==> config.mk <==
export PLATFORM = asap7
export DESIGN_NAME = seq_divider_nb
export DESIGN_NICKNAME = d
export VERILOG_FILES = /design/src/rtl/seq_divider_pkg.sv /design/src/rtl/full_subtractor_nb.sv /design/src/rtl/seq_divider_nb.sv
export SDC_FILE = /design/constraint.sdc
export NUM_CORES = 1
export LEC_CHECK = 0
export ABC_CLOCK_PERIOD_IN_PS = 1360
export BUFFER_PORTS_ARGS = -buffer_cell BUFx2_ASAP7_75t_R
export CAP_MARGIN = 10
export CORE_UTILIZATION = 63
export CORNER = WC
export DETAILED_ROUTE_END_ITERATION = 10
export PLACE_DENSITY = 0.94
export SYNTH_ARGS = -nofsm -noshare
export SYNTH_HDL_FRONTEND = slang
export SYNTH_SLANG_ARGS = --single-unit
==> constraint.sdc <==
# times in ps, capacitances in fF
create_clock -name clk -period 1360 [get_ports clk]
set_input_delay 68 -clock clk [delete_from_list [all_inputs] [get_ports clk]]
set_output_delay 68 -clock clk [all_outputs]
set_load 0.5 [all_outputs]
==> src/rtl/seq_divider_pkg.sv <==
// Shared types and constants for the sequential restoring divider.
package seq_divider_pkg;

    typedef enum logic [1:0] {IDLE, RUN, DONE} div_state_t;

    localparam int unsigned MAX_W = 64;

    // Quotient reported for a zero divisor: all ones across the low w bits.
    function automatic logic [MAX_W-1:0] zero_div_quotient(input int unsigned w);
        logic [MAX_W-1:0] q;
        q = '0;
        for (int unsigned i = 0; i < MAX_W; i++) begin
            if (i < w) q[i] = 1'b1;
        end
        return q;
    endfunction

endpackage

==> src/rtl/full_subtractor_nb.sv <==
// W-bit ripple-style subtractor: diff = a - b - bin, bout set on underflow.
module full_subtractor_nb #(
    parameter int unsigned W = 9
) (
    input  logic [W-1:0] a,
    input  logic [W-1:0] b,
    input  logic         bin,
    output logic [W-1:0] diff,
    output logic         bout
);

    logic [W:0] ext;

    always_comb begin
        ext = {1'b0, a} - {1'b0, b} - {{W{1'b0}}, bin};
    end

    assign diff = ext[W-1:0];
    assign bout = ext[W];

endmodule

==> src/rtl/seq_divider_nb.sv <==
// Multi-cycle unsigned restoring divider: one shift-subtract step per clock.
module seq_divider_nb
    import seq_divider_pkg::*;
#(
    parameter int unsigned N = 8
) (
    input  logic         clk,
    input  logic         rst,
    input  logic         start,
    input  logic [N-1:0] A,
    input  logic [N-1:0] B,
    output logic         busy,
    output logic         done,
    output logic [N-1:0] Q,
    output logic [N-1:0] R,
    output logic         div_by_zero
);

    localparam int unsigned CW = $clog2(N + 1);
    localparam logic [MAX_W-1:0] QZ_WIDE = zero_div_quotient(N);
    localparam logic [N-1:0] QZ = QZ_WIDE[N-1:0];

    div_state_t     state;
    logic [N-1:0]   qreg;
    logic [N-1:0]   dreg;
    logic [N:0]     rem;
    logic [CW-1:0]  cnt;

    logic [N:0]     shifted;
    logic [N:0]     trial;
    logic           borrow;
    logic [N:0]     rem_next;
    logic [N-1:0]   q_next;

    // Upper half of {rem, qreg} << 1; rem[N] is always 0 so nothing is lost.
    always_comb begin
        shifted = (rem << 1) | {{N{1'b0}}, qreg[N-1]};
    end

    full_subtractor_nb #(
        .W(N + 1)
    ) u_sub (
        .a    (shifted),
        .b    ({1'b0, dreg}),
        .bin  (1'b0),
        .diff (trial),
        .bout (borrow)
    );

    always_comb begin
        rem_next = borrow ? shifted : trial;
        q_next   = {qreg[N-2:0], ~borrow};
    end

    always_ff @(posedge clk) begin
        if (rst) begin
            state       <= IDLE;
            busy        <= 1'b0;
            done        <= 1'b0;
            Q           <= '0;
            R           <= '0;
            div_by_zero <= 1'b0;
            cnt         <= '0;
            qreg        <= '0;
            dreg        <= '0;
            rem         <= '0;
        end else begin
            done <= 1'b0;
            unique case (state)
                IDLE, DONE: begin
                    if (start) begin
                        qreg        <= A;
                        dreg        <= B;
                        rem         <= '0;
                        div_by_zero <= 1'b0;
                        cnt         <= CW'(N);
                        if (B == '0) begin
                            state       <= DONE;
                            done        <= 1'b1;
                            Q           <= QZ;
                            R           <= A;
                            div_by_zero <= 1'b1;
                        end else begin
                            state <= RUN;
                            busy  <= 1'b1;
                        end
                    end else begin
                        state <= IDLE;
                    end
                end
                RUN: begin
                    qreg <= q_next;
                    rem  <= rem_next;
                    cnt  <= cnt - CW'(1);
                    if (cnt == CW'(1)) begin
                        state <= DONE;
                        busy  <= 1'b0;
                        done  <= 1'b1;
                        Q     <= q_next;
                        R     <= rem_next[N-1:0];
                    end
                end
                default: begin
                    state <= IDLE;
                    busy  <= 1'b0;
                end
            endcase
        end
    end

endmodule
# Word level (Yosys, flattened, before mapping)
# Index checks and enable logic that the tools add are counted.
# W data, S select, Z words.
# word_totals
ff_bits	49
in_bits	19
output_inout_bits	19
word_cells	56
# classes
n_addsub	2
eq_ne	7
mux	27
bitwise_logic	2
n_reduce_logical	8
# op_table
op	count
$mux W8	9
$pmux W8 S2	4
$sub A9 B8 Y10	1
$or A9 B1 Y9	1
$logic_not A8 Y1	1
$ne A2 B2 Y1 const B	4
$pmux W4 S2	1
$mux W1	6
$mux W2	3
$eq A4 B1 Y1 const B	1
$mux W4	1
$pmux W1 S2	2
$pmux W2 S2	1
$reduce_and A2 Y1	2
$reduce_and A4 Y1	1
$sub A4 B1 Y4 const B	1
$reduce_and A3 Y1	1
$eq A2 B1 Y1 const B	1
$eq A2 B2 Y1 const B	1
$logic_not A2 Y1	1
$reduce_bool A2 Y1	1
$reduce_or A2 Y1	1
$not A1 Y1	1

# Logic depth before layout (Yosys ltp)
# Gate-level depths: netlist of the first run.
# depth
depth_word	5
mapped_depth	10
ltp_nobuf	9

# By module
# A second synthesis of the first run with hierarchy kept.
# unflattened
cells_unflattened	363
area_unflattened_um2	46.525
# modules_own_cells
module	n_inst	cells_per_inst	area_per_inst_um2	seq_area_each_um2
seq_divider_nb	1	281	37.514	14.288
full_subtractor_nb	1	82	9.010	0.000

# Least setup slack after synthesis of the first run
# OpenSTA, ideal clock, no wires.
# synth_timing
kind	register to register
from	reg dreg[4]
to	reg rem[3]
setup_time_ps	8.5
arrival_time_ps	453.9
t_required_ps	1351.5
slack_ps	897.6
path_stages_with_launch	9
path_buffers	1
synth_period_minus_slack_ps	462.4
path_cell_list	DFFHQNx1 XOR2x2 AOI211x1 OA31x2 OA21x2 OA211x2 AO21x1 OA211x2 BUFx2
# synth_via
elab_chain_len	3
# synth_rtl
element	line	source
start: declaration	seq_divider_nb.sv:25	logic [N-1:0] dreg;
start signal: assignment	seq_divider_nb.sv:65	dreg <= '0;
start signal: assignment	seq_divider_nb.sv:73	dreg <= B;
$sub A9 B8 Y10	full_subtractor_nb.sv:15	ext = {1'b0, a} - {1'b0, b} - {{W{1'b0}}, bin};
$mux W8	seq_divider_nb.sv:51	rem_next = borrow ? shifted : trial;
$pmux W8 S2	seq_divider_nb.sv:69	unique case (state)
end signal: assignment	seq_divider_nb.sv:93	rem <= rem_next;
end: declaration	seq_divider_nb.sv:26	logic [N:0] rem;
# No other way between the ends.
# A chain may end at the register's enable or synchronous reset.

# Worst setup path after layout of the first run
# layout_timing
from	reg state[0]
to	reg R[6]
# layout_via
elab_chain_len	4
elab_cells_between_ends	10
classes_between	eq/ne: 5; mux: 1; reduce/logical: 4
# layout_rtl
element	line	source
start: declaration	seq_divider_nb.sv:23	div_state_t state;
start signal: assignment	seq_divider_nb.sv:57	state <= IDLE;
start signal: assignment	seq_divider_nb.sv:78	state <= DONE;
start signal: assignment	seq_divider_nb.sv:84	state <= RUN;
$eq A2 B2 Y1 / $logic_not A2 Y1 (equally long branches)	seq_divider_nb.sv:69	
$reduce_or A2 Y1	seq_divider_nb.sv:69	
$ne A2 B2 Y1 (no source line) / $reduce_bool A2 Y1 (equally long branches)	-	
$reduce_and A4 Y1 (no source line)	-	
end signal: assignment	seq_divider_nb.sv:100	R <= rem_next[N-1:0];
end: declaration	seq_divider_nb.sv:15	output logic [N-1:0] R,
# Parallel ways exist; a longest one is shown, timed or not.

==> results.yml, run 1 <==
run_status:
  status: "completed"
sta:
  period_needed_ps: 554.5
  whs_ps: 14.39
  rsz0062_at_grt: "no"
  worst_pin_slew_ps: 265.5
  slew_violations: 0
  fmax_ghz: 1.803
  post-route-period-util_pct: 40.77
  setup_viol: 0
  clock_skew_ps: 11.23
  tns_ps: 0
  slew-limit-headroom_pct: 17.04
  hold_violations: 0
flow_run:
  drv_cap: 0
clock_network:
  ctsHoldBuffers: 0
  cts_tree: "built"
  cts_resized: 0
  clk_latency_ps: 89
  cts.sinks: 49
  postCtsSetupRepairBufs: 0
  cts_buffers: 5
  cts-root-buf: "BUFx2"
  h-tree-depth: 2
  clk_pin_slew_worst_paths_ps: 78
  cts_max_path_buffers: 2
grt:
  grt_pass1_wl_um: 1214
  grt_max_degree: 28
  grt_usage_pct: 9.260
  grt_pass1_vias: 2646
  grt_overflow: 0
synthesis:
  ys_types: 33
  yosysTopAreaCellShare_pct: 35.03
  synth_top_flop_cell: "DFFHQNx1"
  ys_ff_latch: 49
  ys_top_cells_by_area: "DFFHQNx1 35%, OA211x2 6.6%, OA21x2 6.3%"
  synth-async-reset-ratio_pct: 0
  yosys.area.top_type: "DFFHQNx1"
  syn-num-nets: 343
  yosys_warnings: 1
  synth_area_per_cell_um2: 0.1263
  ys_seq_area_share_pct: 35.03
  synth_area_um2: 40.80
  synthTopCellsByCount: "49 x DFFHQNx1, 49 x INVx1, 28 x BUFx2"
  syn-instance-count: 323
route:
  wl_m4_um: 68
  dr.max_layer_used: "M5"
  drc: 0
  route.detailed.wl_per_inst_um: 1.844
  firstDrtPassIters: 4
  post_drt_via_cell_ratio: 7.259
  wl_m3_um: 372
  m2_length_um: 273
  num_vias: 2882
  antenna_left: 0
  drtIter0Drc: 56
  finalWirelength_um: 732
worst_setup_path:
  cp_slowest_cell: "DFFHQNx1"
  crit_type: "flop to flop"
  crit_chain: "INVx1, AND2x2, AND2x2, AO21x2, INVx1, OA211x2, OA21x2"
  critPathRequiredTime_ps: 1429
  crit_family: "compound AO/OA/AOI/OAI gates"
  start_kind: "flop"
  max_stage_delay_ps: 113
  critPathBufInv: 2
  cp_data_arrival_time_ps: 624
  r2r_cells: 7
  path_depth: 7
  crit_fanout: 20
  ff2ff_setup_slack_ps: 805
  end_kind: "flop"
finish:
  multi_input_area_um2: 22.23
  syn2layout_area_growth_pct: 7.719
  diodes: 0
  drive_above_1_share_pct: 39.82
  fin_nets: 358
  regArea_um2: 14.29
  fillers: 317
die:
  core_area_um2: 62.58
  std_cell_rows: 29
  fp.dieW_um: 10.05
  io_pins: 38
  dieHeight_um: 10.05
  dieArea_um2: 100.9
  start_util_pct: 65.19
place:
  dp_hpwl_um: 553.5
  port_buffers: 37
  place_congestion: 0.5592
pwr:
  peakVddDrop_mv: 0.6203
  cellLeakagePower_nw: 494.4
  power_density_mw_per_mm2: 1950
  power_mw: 0.08568
min_path:
  min_path_cells: 2
  hold_path_class: "input pin to flop"
cell families after synthesis:
kind of cell	synth area share [%]
buffers and inverters	10.47
AO/OA/AOI/OAI	31.84
adder cells (fa/ha/maj)	1.144
flip-flops	35.03
AND/OR/NAND/NOR	17.58
XOR/XNOR	3.931
worst reg2reg max path: cells and delay by family, from the launching register on:
kind                   cells  stage delay, ps
AOI/OAI and AO/OA          3             156
buffers and inverters      2             124
DFF                        1             113
and+or+nand+nor            2             144
state kept, by name (all words and copies together), names as in the netlist:
register,cells
state,2
busy,1
Q,8
qreg,8
dreg,8
rem,8
done,1
R,8
cnt,4
div_by_zero,1
report_power, final:
group	switching, mW	internal (mW)
logic	0.0136	0.0142
registers	0.00271	0.0383
clock network	0.0120	0.00436
total	0.0283	0.0569
routing by layer:
layer	vias to the layer above	global-route usage, %
M2	1543	20.82
M5	0	2.128
M3	174	19.33
M1	1137	-
M4	28	2.408
M6	0	0
M7	-	0
cells in the final DEF (no fill, tap or decap), types with 5 or more instances in the layout:
cell type   n
OR3x1       8
OR2x2      10
AO221x1    14
OA211x2    23
NAND2x1    22
AOI21x1     5
AO21x1     11
AND2x2     12
AOI211x1    9
OA21x2     25
DFFHQNx1   49
AND3x1     11
INVx1      49
NOR2x1      7
XNOR2x2     8
OR4x1       6
BUFx2      42
area by class of cell:
class / count / area share, %
repair buffers: 37 / 6.138
flip-flops and latches: 49 / 32.51
multi-input cells: 196 / 50.60
well taps: 58 / 3.849
inverters: 49 / 4.877
clock inverters: 3 / 1.194
clock buffers: 5 / 0.8295
metrics by stage:
| stage | util, % | setup WS [ps] | cell area (um^2) | cells |
|---|---|---|---|---|
| 6_report | 70.22 | 805.5 | 43.94 | 397 |
| 2_1_floorplan | - | 897.6 | 40.79 | 323 |
| 3_3_place_gp | 68.80 | 827.5 | 43.05 | 389 |
| 5_1_grt | 70.22 | 786.7 | 43.94 | 397 |
| 4_1_cts | 70.22 | 813.2 | 43.94 | 397 |
| 3_5_place_dp | 68.80 | 818.8 | 43.05 | 389 |
final timing paths:
kind                            endpoint  startpoint
worst min-delay path             dreg[3]        B[3]
worst max-delay path                R[6]    state[0]
worst min register to register   qreg[1]     qreg[0]
worst max register to register      R[6]    state[0]
(Power assumes the default switching activity.)
==> inputs of run 2 (changes only) <==
--- a/config.mk
+++ b/config.mk
@@ -5,13 +5,14 @@
 export SDC_FILE = /design/constraint.sdc
 export NUM_CORES = 1
 export LEC_CHECK = 0
-export ABC_CLOCK_PERIOD_IN_PS = 1360
+export ABC_AREA = 1
+export ABC_CLOCK_PERIOD_IN_PS = 460
 export BUFFER_PORTS_ARGS = -buffer_cell BUFx2_ASAP7_75t_R
 export CAP_MARGIN = 10
-export CORE_UTILIZATION = 63
+export CORE_UTILIZATION = 53
 export CORNER = WC
 export DETAILED_ROUTE_END_ITERATION = 10
-export PLACE_DENSITY = 0.94
+export PLACE_DENSITY = 0.85
 export SYNTH_ARGS = -nofsm -noshare
 export SYNTH_HDL_FRONTEND = slang
 export SYNTH_SLANG_ARGS = --single-unit
==> constraint.sdc (replaced) <==
# times in ps, capacitances in fF
create_clock -name clk -period 460 [get_ports clk]
set_input_delay 23 -clock clk [delete_from_list [all_inputs] [get_ports clk]]
set_output_delay 23 -clock clk [all_outputs]
set_load 0.5 [all_outputs]
==> run 2 against run 1 <==
  * Non-clock buffer count increased by 48
  * Clock power increased to 4.8 times the previous value
  * Cell count grew 22%
  * Via count grew 7.2%
  * Largest power group unchanged
  * Utilization down 5.0 points
==> results.yml, run 2 <==
grt:
  grt.busiest_layer: "M3"
  grt_max_degree: 33
  grt_pass1_wl_um: 1356
  grt_usage_pct: 8.486
  grt_pass1_vias: 3013
  grtUsagem3_pct: 18.22
  use_m4_pct: 2.260
  gr-usage-m2_pct: 18.11
  grt_overflow: 0
route:
  finalWirelength_um: 803
  num_vias: 3090
  wl_m4_um: 68
  drtIter0Drc: 38
  route.detailed.wl_per_inst_um: 1.652
  post_drt_via_cell_ratio: 6.358
  antenna_left: 0
  firstDrtPassIters: 3
  drc: 0
  wl_m3_um: 413
  m2_length_um: 295
die:
  dieArea_um2: 119.8
  dieHeight_um: 10.94
  start_util_pct: 55.08
  core_area_um2: 76.98
  fp.dieW_um: 10.94
  io_pins: 38
  std_cell_rows: 32
finish:
  regArea_um2: 14.29
  fin_nets: 441
  syn2layout_area_growth_pct: 18.47
  diodes: 0
  final_cell_mix: "88 x BUFx2, 60 x INVx1, 49 x DFFHQNx1"
  fillers: 375
  layout_commonest_cell: "BUFx2"
  drive_above_1_share_pct: 38.63
  multi_input_area_um2: 23.50
synthesis:
  ys_seq_area_share_pct: 33.70
  syn-num-nets: 366
  synth-async-reset-ratio_pct: 0
  yosysTopAreaCellShare_pct: 33.70
  yosys.area.top_type: "DFFHQNx1"
  syn-instance-count: 346
  ys_top_cells_by_area: "DFFHQNx1 34%, AOI21x1 8.5%, OA21x2 6.7%"
  ys_types: 35
  synth_area_um2: 42.40
  yosys_warnings: 1
  synth_top_flop_cell: "DFFHQNx1"
  synthTopCellsByCount: "60 x INVx1, 49 x DFFHQNx1, 31 x AOI21x1"
  synth_area_per_cell_um2: 0.1225
  ys_ff_latch: 49
  synth.most_common_cell: "INVx1"
worst_setup_path:
  critPathBufInv: 2
  max_stage_delay_ps: 114
  critPathRequiredTime_ps: 527
  crit_family: "simple AND/OR/NAND/NOR gates"
  cp_data_arrival_time_ps: 510
  crit_type: "flop to flop"
  crit_chain: "INVx1, NAND2x1, AND2x2, NAND2x2, OAI21x1, AOI21x1, BUFx3, AND2x2, OAI21x1, AOI21x1"
  start_kind: "flop"
  cp_slowest_cell: "DFFHQNx1"
  crit_fanout: 6
  end_kind: "flop"
sta:
  fmax_ghz: 2.258
  hold_violations: 0
  slew_violations: 0
  post-route-period-util_pct: 96.27
  tns_ps: 0
  setup_viol: 0
  slew-limit-headroom_pct: 34.34
  period_needed_ps: 442.8
  worst_pin_slew_ps: 210.1
  clock_skew_ps: 10.24
clock_network:
  h-tree-depth: 2
  cts_max_path_buffers: 2
  cts_tree: "built"
  cts_buffers: 5
  clk_pin_slew_worst_paths_ps: 74
  clk_latency_ps: 89
  cts-root-buf: "BUFx2"
  cts.sinks: 49
pwr:
  power_density_mw_per_mm2: 6357
  power_mw: 0.3193
  peakVddDrop_mv: 2.300
  cellLeakagePower_nw: 574.0
run_status:
  status: "completed"
place:
  port_buffers: 37
  dp_hpwl_um: 597.8
  place_congestion: 0.5574
flow_run:
  drv_cap: 0
min_path:
  hold_path_class: "input pin to flop"
## run 2: final timing paths
check / slack (ps) / to / start / cells past startpoint
max: 17 / rem[6] / rem[2] / 10
max reg2reg: 17 / rem[6] / rem[2] / 10
min reg2reg: 86 / Q[6] / qreg[5] / 1
min: 12 / R[4] / A[4] / 5
## run 2: layer usage
| layer | share of wire [%] | up-vias |
|---|---|---|
| M6 | 0 | 0 |
| M4 | 8.5 | 28 |
| M7 | 0 | - |
| M5 | 3.1 | 0 |
| M3 | 51 | 150 |
| M2 | 37 | 1640 |
| M1 | - | 1272 |
## run 2: cell families after synthesis
logic type	synth area share (%)
buffers and inverters	10.87
xor gates and xnor gates	2.648
adders and majority gates	0.4814
AOI/OAI and AO/OA	34.53
DFF	33.70
and+or+nand+nor	17.78
## run 2: final cells by class
type	instances	area share, %
Multi-Input combinational cell	215	46.79
Sequential cell	49	28.45
Timing Repair Buffer	85	12.54
Inverter	65	5.893
Tap cell	64	3.716
Clock buffer	8	2.612
## run 2: worst register-to-register path, stage by stage (launching register included)
cell and delay, ps:
DFFHQNx1 114, INVx1 33, NAND2x1 24, AND2x2 49, NAND2x2 29, OAI21x1 23, AOI21x1 30, BUFx3 43
AND2x2 36, OAI21x1 20, AOI21x1 24
## run 2: through the flow
step / cell area (um^2) / std cells / util [%] / worst slack, ps / hold slack (ps)
after CTS: 49.72 / 480 / 64.58 / 1.965 / 11.72
after global placement: 46.36 / 444 / 60.23 / 22.47 / 67.07
after global routing: 50.23 / 486 / 65.25 / -1.279 / 8.325
final: 50.23 / 486 / 65.25 / 17.17 / 11.84
after detailed placement: 46.36 / 444 / 60.23 / 12.53 / 67.67
after floorplan: 42.40 / 346 / - / 22.52 / 36.22
## run 2: report_power, final
| group | leakage [nW] | internal (mW) | total, mW | switching, mW |
|---|---|---|---|---|
| registers | 135 | 0.114 | 0.124 | 0.00911 |
| logic | 413 | 0.0540 | 0.117 | 0.0630 |
| clock network | 25.5 | 0.0446 | 0.0783 | 0.0337 |
## run 2: what timing repair did
| action | 4_1_cts | 5_1_grt |
|---|---|---|
| resized for setup | 0 | 3 |
| setup endpoints to repair | 3 | 16 |
| pin swaps | 0 | 3 |
| hold endpoints to repair | 19 | 0 |
| hold buffers | 27 | 0 |
| setup buffers | 1 | 6 |
